`config.mk`:
```
export PLATFORM = asap7
export DESIGN_NAME = sat_accum_unit
export DESIGN_NICKNAME = d
export VERILOG_FILES = /design/src/rtl/sat_accum_unit.sv
export SDC_FILE = /design/constraint.sdc
export NUM_CORES = 1
export LEC_CHECK = 0
export ABC_AREA = 0
export BUFFER_PORTS_ARGS = -buffer_cell BUFx2_ASAP7_75t_R
export CAP_MARGIN = 0
export CELL_PAD_IN_SITES_DETAIL_PLACEMENT = 0
export CELL_PAD_IN_SITES_GLOBAL_PLACEMENT = 1
export CORE_MARGIN = 2.5
export CORE_UTILIZATION = 45
export CORNER = TC
export DETAILED_ROUTE_END_ITERATION = 10
export MAX_ROUTING_LAYER = M5
export PLACE_DENSITY_LB_ADDON = 0.1
export REMOVE_ABC_BUFFERS = 1
export SLEW_MARGIN = 20
export SYNTH_ARGS = -nofsm -noshare
export SYNTH_HDL_FRONTEND = slang
export SYNTH_SLANG_ARGS = --single-unit
```
`constraint.sdc`:
```
# times in ps, capacitances in fF
create_clock -name clk -period 1860 [get_ports clk]
set_input_delay 279 -clock clk [delete_from_list [all_inputs] [get_ports clk]]
set_output_delay 279 -clock clk [all_outputs]
set_load 3 [all_outputs]
```
`src/rtl/sat_accum_unit.sv`:
```
// sat_accum_unit
// Streaming saturating accumulator. A burst of WIDTH-bit operands is summed
// into one result. Each burst uses either signed or unsigned-with-signed-offset
// arithmetic, and either clamps or wraps on overflow. The unit tracks sticky
// positive/negative overflow flags and a saturating beat count.
//
// Ports:
//   clk, rst        rising-edge clock, asynchronous active-high reset
//   flush           synchronous abort; drops partial burst and held result
//   in_valid/ready  operand handshake (beat = in_valid && in_ready)
//   in_data         operand, two's complement
//   in_last         final beat of the burst
//   in_signed       1 = signed accumulator (sampled on first beat)
//   in_sat          1 = clamp on overflow, 0 = wrap (sampled on first beat)
//   out_valid/ready result handshake
//   out_result      accumulated value
//   out_po, out_no  sticky positive / negative overflow for the burst
//   out_count       beats in the burst, saturating at all-ones
module sat_accum_unit #(
    parameter int WIDTH = 32,
    parameter int CNT_W = 8
) (
    input  logic             clk,
    input  logic             rst,
    input  logic             flush,
    input  logic             in_valid,
    output logic             in_ready,
    input  logic [WIDTH-1:0] in_data,
    input  logic             in_last,
    input  logic             in_signed,
    input  logic             in_sat,
    output logic             out_valid,
    input  logic             out_ready,
    output logic [WIDTH-1:0] out_result,
    output logic             out_po,
    output logic             out_no,
    output logic [CNT_W-1:0] out_count
);

    typedef enum logic [1:0] {
        ST_IDLE  = 2'd0,
        ST_ACCUM = 2'd1,
        ST_HOLD  = 2'd2
    } state_t;

    typedef struct packed {
        logic             po;
        logic             no;
        logic [WIDTH-1:0] val;
    } step_t;

    localparam logic [WIDTH-1:0] S_MAX   = {1'b0, {(WIDTH-1){1'b1}}};
    localparam logic [WIDTH-1:0] S_MIN   = {1'b1, {(WIDTH-1){1'b0}}};
    localparam logic [WIDTH-1:0] U_MAX   = {WIDTH{1'b1}};
    localparam logic [WIDTH-1:0] U_MIN   = {WIDTH{1'b0}};
    localparam logic [CNT_W-1:0] CNT_ONE = {{(CNT_W-1){1'b0}}, 1'b1};
    localparam logic [CNT_W-1:0] CNT_MAX = {CNT_W{1'b1}};

    // One accumulation step: modular sum, overflow detection, optional clamp.
    // In unsigned mode the operand is a signed offset, so overflow is judged
    // by whether the unsigned sum moved in the direction the offset's sign says.
    function automatic step_t acc_step(input logic [WIDTH-1:0] acc,
                                       input logic [WIDTH-1:0] d,
                                       input logic             sgn,
                                       input logic             sat);
        step_t            r;
        logic [WIDTH-1:0] s;
        logic             lt;
        s  = acc + d;
        lt = (s < acc);
        if (sgn) begin
            r.po = !acc[WIDTH-1] && !d[WIDTH-1] &&  s[WIDTH-1];
            r.no =  acc[WIDTH-1] &&  d[WIDTH-1] && !s[WIDTH-1];
        end else begin
            r.po = !d[WIDTH-1] &&  lt;
            r.no =  d[WIDTH-1] && !lt;
        end
        if (sat && r.po) begin
            r.val = sgn ? S_MAX : U_MAX;
        end else if (sat && r.no) begin
            r.val = sgn ? S_MIN : U_MIN;
        end else begin
            r.val = s;
        end
        return r;
    endfunction

    state_t           state_r;
    logic [WIDTH-1:0] acc_r;
    logic             po_r;
    logic             no_r;
    logic [CNT_W-1:0] cnt_r;
    logic             sgn_r;
    logic             sat_r;
    logic             in_ready_r;
    logic             out_valid_r;
    logic [WIDTH-1:0] out_result_r;
    logic             out_po_r;
    logic             out_no_r;
    logic [CNT_W-1:0] out_count_r;

    logic             beat_s;
    step_t            step_s;
    logic [WIDTH-1:0] acc_nxt_s;
    logic             po_nxt_s;
    logic             no_nxt_s;
    logic [CNT_W-1:0] cnt_nxt_s;

    assign in_ready   = in_ready_r;
    assign out_valid  = out_valid_r;
    assign out_result = out_result_r;
    assign out_po     = out_po_r;
    assign out_no     = out_no_r;
    assign out_count  = out_count_r;

    // Next accumulator, flag and count values for a beat accepted this cycle.
    // The first beat of a burst loads the operand directly and clears history.
    always_comb begin
        beat_s    = in_valid && in_ready_r && !flush;
        step_s    = acc_step(acc_r, in_data, sgn_r, sat_r);
        acc_nxt_s = step_s.val;
        po_nxt_s  = po_r | step_s.po;
        no_nxt_s  = no_r | step_s.no;
        cnt_nxt_s = (cnt_r == CNT_MAX) ? cnt_r : cnt_r + CNT_ONE;
        if (state_r == ST_IDLE) begin
            acc_nxt_s = in_data;
            po_nxt_s  = 1'b0;
            no_nxt_s  = 1'b0;
            cnt_nxt_s = CNT_ONE;
        end else begin
            acc_nxt_s = step_s.val;
        end
    end

    // Burst control FSM with accumulator state and registered result outputs.
    always_ff @(posedge clk or posedge rst) begin
        if (rst) begin
            state_r      <= ST_IDLE;
            acc_r        <= {WIDTH{1'b0}};
            po_r         <= 1'b0;
            no_r         <= 1'b0;
            cnt_r        <= {CNT_W{1'b0}};
            sgn_r        <= 1'b0;
            sat_r        <= 1'b0;
            in_ready_r   <= 1'b1;
            out_valid_r  <= 1'b0;
            out_result_r <= {WIDTH{1'b0}};
            out_po_r     <= 1'b0;
            out_no_r     <= 1'b0;
            out_count_r  <= {CNT_W{1'b0}};
        end else if (flush) begin
            state_r     <= ST_IDLE;
            in_ready_r  <= 1'b1;
            out_valid_r <= 1'b0;
        end else begin
            case (state_r)
                ST_IDLE, ST_ACCUM: begin
                    if (beat_s) begin
                        acc_r <= acc_nxt_s;
                        po_r  <= po_nxt_s;
                        no_r  <= no_nxt_s;
                        cnt_r <= cnt_nxt_s;
                        if (state_r == ST_IDLE) begin
                            sgn_r <= in_signed;
                            sat_r <= in_sat;
                        end else begin
                            sgn_r <= sgn_r;
                            sat_r <= sat_r;
                        end
                        if (in_last) begin
                            state_r      <= ST_HOLD;
                            in_ready_r   <= 1'b0;
                            out_valid_r  <= 1'b1;
                            out_result_r <= acc_nxt_s;
                            out_po_r     <= po_nxt_s;
                            out_no_r     <= no_nxt_s;
                            out_count_r  <= cnt_nxt_s;
                        end else begin
                            state_r <= ST_ACCUM;
                        end
                    end else begin
                        state_r <= state_r;
                    end
                end
                ST_HOLD: begin
                    if (out_ready) begin
                        state_r     <= ST_IDLE;
                        in_ready_r  <= 1'b1;
                        out_valid_r <= 1'b0;
                    end else begin
                        state_r <= ST_HOLD;
                    end
                end
                default: begin
                    state_r     <= ST_IDLE;
                    in_ready_r  <= 1'b1;
                    out_valid_r <= 1'b0;
                end
            endcase
        end
    end

endmodule

```
==> flow_metrics.py, run 1 <==
metrics = {
    "outcome": {
        "status": "finished, final reports clean",
    },
    "die": {
        "initial_core_util_pct": 46.3,
        "die_w_um": 20.8,
        "dieArea_um2": 431,
        "io-pin-count": 84,
        "die_h_um": 20.8,
        "rows": 57,
        "core-area_um2": 242,
    },
    "drt": {
        "detail_route.first_pass.iterations": 3,
        "drc": 0,
        "wl_um": 2680,
        "ant_nets": 0,
        "initialDrtViolationCount": 287,
        "vias_per_cell": 7.63,
        "vias": 8533,
        "wl_per_cell_um": 2.39,
    },
    "sta": {
        "rsz0062_at_grt": "no",
        "finalCritPeriodShare_pct": 46.2,
        "hold_viol": 0,
        "slew_violations": 0,
        "clock.fmax_mhz": 1160,
        "finClkSkew_ps": 6.78,
        "setup-tns-final_ps": 0,
        "worst_slack_ps": 1000,
        "whs_ps": 56.1,
        "setup_viol": 0,
        "tightest_slew_ps": 195,
        "fin_crit_ps": 860,
        "slew_headroom_pct": 38.9,
    },
    "logic_synthesis": {
        "yosys.cell_types.count": 43,
        "synth_cells": 848,
        "synth-async-reset-ratio_pct": 100,
        "synth.avg_cell_area_um2": 0.132,
        "synth_commonest_cells": "INVx1, DFFASRHQNx1, AO21x1",
        "synth_seq_cells": 90,
        "syn_area_um2": 112,
        "ys_warn_count": 1,
        "ys.flop_type": "DFFASRHQNx1",
        "synth.area.top_cells": "DFFASRHQNx1, XNOR2x2, AO21x1",
        "synth_top_area_share_pct": 30.5,
        "post-synth-top-count-cell": "INVx1",
        "synth-seq-area-share_pct": 30.5,
        "synth_top_cell_by_area": "DFFASRHQNx1",
    },
    "cts": {
        "cts_tree": "done",
        "cts.sinks": 90,
        "clockBufferDepth": 2,
        "htreeDepth": 3,
        "clkLatencyLatePin_ps": 70,
        "cts_hold_buf": 0,
        "cts_setup_buffers": 0,
        "clkSlewWorstSetupHoldPaths_ps": 32,
        "cts_made_buffers": 9,
        "root_buffer": "BUFx4",
        "cts.repair.resized": 0,
    },
    "layout": {
        "drive_above_1_share_pct": 37.7,
        "final_nets": 1039,
        "num_antenna_cells": 0,
        "final_cells": 1118,
        "multi_input_area_um2": 70.0,
        "regArea_um2": 34.1,
        "fillers": 1394,
        "area_growth_pct": 11.6,
    },
    "global_route": {
        "grt_overflow": 0,
        "grt_pass1_vias": 7668,
        "top_usage_layer": "M2",
        "m3_usage_pct": 13.8,
        "grt_max_degree": 54,
        "use_m2_pct": 18.0,
        "grt_usage_pct": 9.59,
        "use_m4_pct": 2.44,
        "grt_pass1_wl_um": 4170,
    },
    "pwr": {
        "p_leak_uw": 0.0835,
        "ir_drop_uv": 765,
        "powerDensity_mw_per_mm2": 2390,
        "finalPower_uw": 299,
    },
    "placement": {
        "post-dp-hpwl_um": 2010,
        "dp.cells": 1102,
        "gp_congestion": 0.665,
        "portBuffers": 83,
        "dp_slack_ps": 929,
    },
    "setup_path": {
        "reg2reg_slack_ps": 1161,
        "reg2reg_from": "acc_r[3]",
        "crit_path_start": "in_data[17]",
        "critPathMaxFanout": 32,
        "timing.critical_path.required_ps": 1906,
        "start_kind": "input pin",
        "cp-end-kind": "flop",
        "worstSetupPathType": "input pin to flop",
        "cp.arrival_ps": 906,
    },
    "min_path": {
        "hp-class": "flop to flop",
        "hold_start": "po_r",
    },
    "flow_run": {
        "maxCapViolations": 0,
    },
}
==> routing by layer <==
metal	wire [um]	part of all wire, %
M7	0	0
M6	0	0
M5	72	2.7
M4	237	8.9
M3	1220	45
M2	1150	43
==> critical path, stage by stage <==
cell and delay (ps):
BUFx2 30, XNOR2x2 47, AND2x2 26, AO32x1 50
AO31x2 30, AO21x1 22, AOI21x1 31, OA21x2 39
XNOR2x2 39, OR3x1 36, OR3x1 33, OA221x2 41
AO21x1 27, AO21x2 65, AO221x1 48, OA211x2 39
OAI22x1 16
==> metrics by stage <==
stage               cell area, um2  util [%]
floorplan                      113         -
global placement               123      50.7
detailed placement             123      50.7
CTS                            125      51.6
global route                   125      51.6
finish                         125      51.6
==> cell usage in the layout, fill, tap and decap left out, drive strengths merged, types with 2 or more instances in the layout <==
cell type	count
AND2	63
AND3	27
AND4	7
AO21	82
AO211	3
AO22	43
AO221	8
AO31	5
AO32	37
AOI21	18
AOI211	5
AOI22	2
AOI221	2
BUF	97
CKINVDC	3
DFFASRHQN	90
INV	112
MAJ	13
NAND2	36
NAND3	8
NOR2	17
NOR3	5
OA21	64
OA211	25
OA22	3
OA31	6
OAI21	13
OAI22	3
OR2	18
OR3	14
OR4	10
TIEHI	90
XNOR2	53
XOR2	18
==> cell families (layout without fill, tap and decap cells) <==
group / Yosys count / in the layout / share of synthesized area [%]
fa+ha+maj: 13 / 13 / 1.52
buf+inv: 145 / 212 / 6.94
simple gates: 207 / 207 / 17.4
other cells: 1 / 90 / 0.0391
flops: 90 / 90 / 30.5
xor+xnor: 71 / 71 / 10.2
compound gates: 321 / 321 / 33.4
==> worst paths after layout <==
| path | endpoint | cells past startpoint |
|---|---|---|
| min reg2reg | po_r | 1 |
| min in group asynchronous | out_result[2] | 2 |
| max reg2reg | acc_r[31] | 16 |
| max | acc_r[31] | 17 |
| max in group asynchronous | in_ready | 3 |
| min | po_r | 1 |
==> sequential cells by signal, indices dropped and copies added, names as in the netlist <==
signal	count
po_r	1
sgn_r	1
in_ready	1
out_valid	1
cnt_r	8
out_count	8
out_po	1
state_r	2
out_result	32
out_no	1
acc_r	32
sat_r	1
no_r	1
==> final cells by class <==
| cell class | instances | share of cell area, % |
|---|---|---|
| clock buffer | 9 | 0.735 |
| clock inverter | 7 | 1.11 |
| inverter | 108 | 3.81 |
| multi-input combinational | 612 | 56.0 |
| sequential | 90 | 27.3 |
| tap | 114 | 2.66 |
| tie | 90 | 3.15 |
| timing repair buffer | 88 | 5.19 |
==> power breakdown <==
group | internal, uW | total [uW] | switching (uW) | leakage [uW]
sequential | 67.6 | 78.1 | 10.5 | 0.0151
clock | 11.7 | 36.1 | 24.4 | 0.00216
combinational | 91.9 | 185 | 92.8 | 0.0662
No activity file was read; power rests on OpenSTA's default activity.
==> inputs of run 2 (changes only) <==
- ABC_AREA: 0 -> 1
- CORE_UTILIZATION: 45 -> 43
- clock period: 1860 -> 750 ps (I/O delays scaled with it)
==> flow_metrics.py, run 2 <==
metrics = {
    "outcome": {
        "status": "finished, final reports clean",
    },
    "layout": {
        "post-route-util_pct": 49.4,
        "final_common_cell": "INVx1",
        "final_nets": 1167,
        "fillers": 1556,
        "num_antenna_cells": 0,
        "area_growth_pct": 11.7,
        "final_cell_mix": "INVx1, OAI21x1, NOR2x1",
        "final_cells": 1252,
        "drive_above_1_share_pct": 26.1,
    },
    "sta": {
        "tightest_slew_ps": 197,
        "fin_crit_ps": 606,
        "slew_headroom_pct": 38.4,
        "setup_viol": 0,
        "hold_viol": 0,
        "clock.fmax_mhz": 1650,
        "rsz0062_at_grt": "no",
        "finalCritPeriodShare_pct": 80.8,
        "finClkSkew_ps": 6.91,
        "worst_slack_ps": 144,
        "setup-tns-final_ps": 0,
        "slew_violations": 0,
    },
    "placement": {
        "dp_slack_ps": 91.5,
        "dp.cells": 1236,
        "post-dp-hpwl_um": 2110,
        "portBuffers": 83,
        "gp_congestion": 0.660,
    },
    "logic_synthesis": {
        "synth_cells": 967,
        "synth-async-reset-ratio_pct": 100,
        "ys.flop_type": "DFFASRHQNx1",
        "synth-seq-area-share_pct": 28.9,
        "synth_top_cell_by_area": "DFFASRHQNx1",
        "synth_commonest_cells": "INVx1, OAI21x1, NOR2x1",
        "syn_area_um2": 118,
        "synth_seq_cells": 90,
        "yosys.cell_types.count": 34,
        "synth_top_area_share_pct": 28.9,
        "post-synth-top-count-cell": "INVx1",
        "synth.avg_cell_area_um2": 0.122,
        "synth.area.top_cells": "DFFASRHQNx1, OAI21x1, AOI21x1",
        "ys_warn_count": 1,
    },
    "drt": {
        "route.m4.wl_um": 155,
        "detail_route.first_pass.iterations": 3,
        "m3_length_um": 1290,
        "vias_per_cell": 6.57,
        "drc": 0,
        "wl_um": 2640,
        "ant_nets": 0,
        "vias": 8228,
        "initialDrtViolationCount": 113,
        "wl_per_cell_um": 2.11,
        "wl_m2_um": 1100,
    },
    "setup_path": {
        "timing.critical_path.required_ps": 800,
        "cp-end-kind": "flop",
        "worstSetupPathType": "flop to flop",
        "critPathMaxFanout": 19,
        "cp.arrival_ps": 656,
        "start_kind": "flop",
    },
    "global_route": {
        "grt_max_degree": 86,
        "grt_usage_pct": 8.96,
        "grt_pass1_vias": 7625,
        "grt_pass1_wl_um": 4100,
        "grt_overflow": 0,
    },
    "cts": {
        "clkSlewWorstSetupHoldPaths_ps": 34,
        "cts_tree": "done",
        "cts_setup_buffers": 0,
        "root_buffer": "BUFx4",
        "cts_hold_buf": 0,
        "clockBufferDepth": 2,
        "cts_made_buffers": 9,
        "cts.sinks": 90,
        "htreeDepth": 3,
        "clkLatencyLatePin_ps": 71,
        "cts.repair.resized": 0,
    },
    "die": {
        "core-area_um2": 267,
        "initial_core_util_pct": 44.2,
        "die_h_um": 21.6,
        "rows": 60,
        "dieArea_um2": 465,
        "die_w_um": 21.6,
        "io-pin-count": 84,
    },
    "pwr": {
        "finalPower_uw": 941,
        "powerDensity_mw_per_mm2": 7140,
        "ir_drop_uv": 2650,
        "p_leak_uw": 0.0873,
    },
    "min_path": {
        "hp-class": "flop to flop",
    },
    "flow_run": {
        "maxCapViolations": 0,
    },
}
==> run 2: cell count changes after synthesis, moves of 51 or more <==
cell	change
OAI21x1	+113
INVx1	+74
NAND2x1	+51
AO21x1	-55
AOI21x1	+59
NOR2x1	+76
==> run 2: final timing paths <==
check / startpoint / endpoint / slack [ps] / depth (start not counted)
worst max-delay path: acc_r[25] / out_result[18] / 144 / 18
worst min-delay path: no_r / no_r / 56 / 1
worst max register to register: acc_r[25] / out_result[18] / 144 / 18
worst min register to register: no_r / no_r / 56 / 1
max in group asynchronous: rst / out_result[22] / 550 / 3
min in group asynchronous: rst / out_result[10] / 71 / 2
==> run 2: stage by stage <==
stage / hold WS, ps / cell area (um2)
2_1_floorplan: 54.1 / 119
3_3_place_gp: 56.6 / 130
3_5_place_dp: 56.9 / 130
4_1_cts: 55.5 / 132
5_1_grt: 57.0 / 132
6_report: 55.8 / 132
==> run 2: power breakdown <==
part           total (uW)  internal [uW]  leakage (uW)  switching [uW]
combinational         606            266        0.0694             340
clock                95.0           30.2       0.00236            64.9
sequential            240            189        0.0155            50.2
==> run 2: cell families after synthesis <==
kind of cell | after synthesis | share of synthesized area (%)
AO/OA/AOI/OAI | 306 | 30.0
XOR/XNOR | 71 | 9.67
adder cells (fa/ha/maj) | 1 | 0.111
buffers and inverters | 217 | 9.22
flip-flops | 90 | 28.9
other | 1 | 0.0371
AND/OR/NAND/NOR | 281 | 22.0
==> run 2: per-layer routing <==
metal	track usage, %	vias up	part of all wire [%]
M1	-	3297	-
M6	-	0	0
M4	2.07	63	5.9
M3	13.9	258	49
M2	15.7	4610	42
M7	-	-	0
M5	1.70	0	3.5
==> run 2: worst max-delay path: stages, from the launching register on <==
cell	delay, ps
DFFASRHQNx1	91
XNOR2x1	52
NAND2x2	21
NOR2x1	25
NAND2x1	17
OR2x2	27
AOI21x1	28
NOR2x2	22
XOR2x2	37
AOI21x1	16
NAND2x2	20
INVx2	9
NAND3x1	18
AOI21x1	19
OAI21x1	62
BUFx3	52
AND2x2	30
OAI21x1	14
OAI22x1	15
==> run 2: area by class of cell <==
class / count / area, um2 / area share (%)
clock inverters: 7 / 1.28 / 0.974
multi-input cells: 659 / 72.9 / 55.3
tie cells: 90 / 3.94 / 2.99
inverters: 187 / 8.30 / 6.30
well taps: 120 / 3.50 / 2.66
clock buffers: 9 / 0.919 / 0.697
repair buffers: 90 / 6.78 / 5.15
flip-flops and latches: 90 / 34.1 / 25.9
==> inputs of run 3 (changes only) <==
- CORE_UTILIZATION: 43 -> 45
- clock period: 750 -> 627 ps (I/O delays scaled with it)
==> flow_metrics.py, run 3 (synthesis results as in run 2) <==
metrics = {
    "cts": {
        "root_buffer": "BUFx4",
        "clkSlewWorstSetupHoldPaths_ps": 35,
        "cts.repair.resized": 0,
        "cts_hold_buf": 0,
        "cts.sinks": 90,
        "htreeDepth": 3,
        "cts_made_buffers": 9,
        "cts_setup_buffers": 0,
        "clkLatencyLatePin_ps": 72,
        "cts_tree": "done",
        "clockBufferDepth": 2,
    },
    "drt": {
        "wl_per_cell_um": 2.11,
        "detail_route.first_pass.iterations": 3,
        "initialDrtViolationCount": 107,
        "vias_per_cell": 6.59,
        "drc": 0,
        "vias": 8237,
        "m3_length_um": 1310,
        "wl_m2_um": 1080,
        "route.m4.wl_um": 155,
        "ant_nets": 0,
        "wl_um": 2640,
    },
    "setup_path": {
        "rr_worst_depth": 19,
        "cp-endpoint": "out_result[4]",
        "crit_path_start": "acc_r[10]",
        "start_kind": "flop",
        "worst_path_most_repeated_cell": "OAI21x1",
        "critPathMaxFanout": 31,
        "cp.arrival_ps": 621,
        "cp-end-kind": "flop",
        "critical-path-top-delay-family": "simple AND/OR/NAND/NOR gates",
        "path_depth": 19,
        "reg2reg_from": "acc_r[10]",
        "r2r_end": "out_result[4]",
        "crit_chain": "XOR2x2, NOR2x1, AND2x2, INVx1, NOR2x1, OAI21x1, AOI21x1, NOR2x2, XOR2x2, AOI21x1, NAND2x2, INVx2, NAND3x1, AND3x2, OAI21x1, NAND2x2, BUFx6f, OAI21x1, OAI22x1",
        "reg2reg_slack_ps": 54,
        "slowest_delay_ps": 82,
        "timing.critical_path.required_ps": 675,
        "worstSetupPathType": "flop to flop",
        "crit_buf_inv": 3,
        "cpMaxStageDelayCell": "DFFASRHQNx1",
    },
    "global_route": {
        "grt_pass1_wl_um": 4160,
        "grt_overflow": 0,
        "grt_usage_pct": 9.26,
        "grt_pass1_vias": 7811,
        "grt_max_degree": 85,
    },
    "layout": {
        "area_growth_pct": 12.0,
        "num_antenna_cells": 0,
        "final_cell_mix": "INVx1, OAI21x1, NOR2x1",
        "post-route-util_pct": 51.3,
        "final_common_cell": "INVx1",
        "final_area_um2": 132,
        "drive_above_1_share_pct": 26.1,
        "final_nets": 1166,
    },
    "sta": {
        "setup_viol": 0,
        "finClkSkew_ps": 7.62,
        "rsz0062_at_grt": "no",
        "tightest_slew_ps": 340,
        "hold_viol": 0,
        "finalCritPeriodShare_pct": 91.4,
        "clock.fmax_mhz": 1750,
        "setup-tns-final_ps": 0,
        "slew_headroom_pct": -6.40,
        "slew_violations": 20,
        "worst_slack_ps": 54.0,
        "fin_crit_ps": 573,
    },
    "placement": {
        "portBuffers": 83,
        "dp_slack_ps": 25.4,
        "dpl-instance-area_um2": 129,
        "gp_congestion": 0.617,
        "post-dp-hpwl_um": 2100,
    },
    "pwr": {
        "finalPower_uw": 1130,
        "powerDensity_mw_per_mm2": 8520,
        "p_leak_uw": 0.0873,
        "ir_drop_uv": 2970,
    },
    "die": {
        "initial_core_util_pct": 45.9,
        "die_w_um": 21.2,
        "rows": 59,
        "io-pin-count": 84,
        "dieArea_um2": 449,
        "core-area_um2": 257,
        "die_h_um": 21.2,
    },
    "min_path": {
        "hp-class": "input pin to flop",
    },
    "flow_run": {
        "maxCapViolations": 0,
    },
    "outcome": {
        "status": "complete, but fails checks",
        "failed_checks": "max-slew violations",
    },
}
run 3: cell types whose count changed in the layout (fill, tap and decap cells not counted):
cell / previous run / this run
CKINVDCx6p67: 0 / 1
INVx6: 1 / 0
BUFx3: 5 / 3
BUFx6f: 2 / 3
INVx8: 2 / 1
CKINVDCx5p33: 0 / 1
run 3: worst min-delay path by stage:
stage | startpoint | end | slack, ps | cells after the start
floorplan | po_r | po_r | 54 | 1
global placement | po_r | po_r | 56 | 1
detailed placement | po_r | po_r | 56 | 1
CTS | flush | state_r[1] | 43 | 3
global route | flush | state_r[1] | 41 | 3
finish | flush | state_r[1] | 46 | 3
run 3: metrics by stage:
stage          instances  hold WS (ps)
6_report            1249          46.1
5_1_grt             1249          41.2
4_1_cts             1249          43.0
3_5_place_dp        1233          56.0
3_3_place_gp        1233          56.2
2_1_floorplan       1026          54.1
run 3: worst min-delay path, stage by stage:
cell and delay [ps]:
BUFx2 16, OR3x1 17, AOI21x1 9
run 3: layout make-up:
cell class | count | area, um2
Inverter | 187 | 8.30
Timing Repair Buffer | 89 | 6.75
Sequential cell | 90 | 34.1
Tap cell | 118 | 3.44
Clock buffer | 9 | 0.919
Tie cell | 90 | 3.94
Fill cell | 1570 | 125
Clock inverter | 7 | 1.69
Multi-Input combinational cell | 659 | 72.9
run 3: routing by layer:
| metal | GRT usage (%) | vias up | part of all wire, % |
|---|---|---|---|
| M1 | - | 3294 | - |
| M2 | 15.6 | 4626 | 41 |
| M3 | 14.8 | 250 | 50 |
| M4 | 1.90 | 67 | 5.9 |
| M5 | 2.02 | 0 | 3.6 |
| M6 | - | 0 | 0 |
| M7 | - | - | 0 |
run 3: report_power, final:
group	leakage, uW	switching [uW]	internal, uW
clock	0.00232	76.5	36.1
sequential	0.0155	60.6	227
combinational	0.0695	407	319
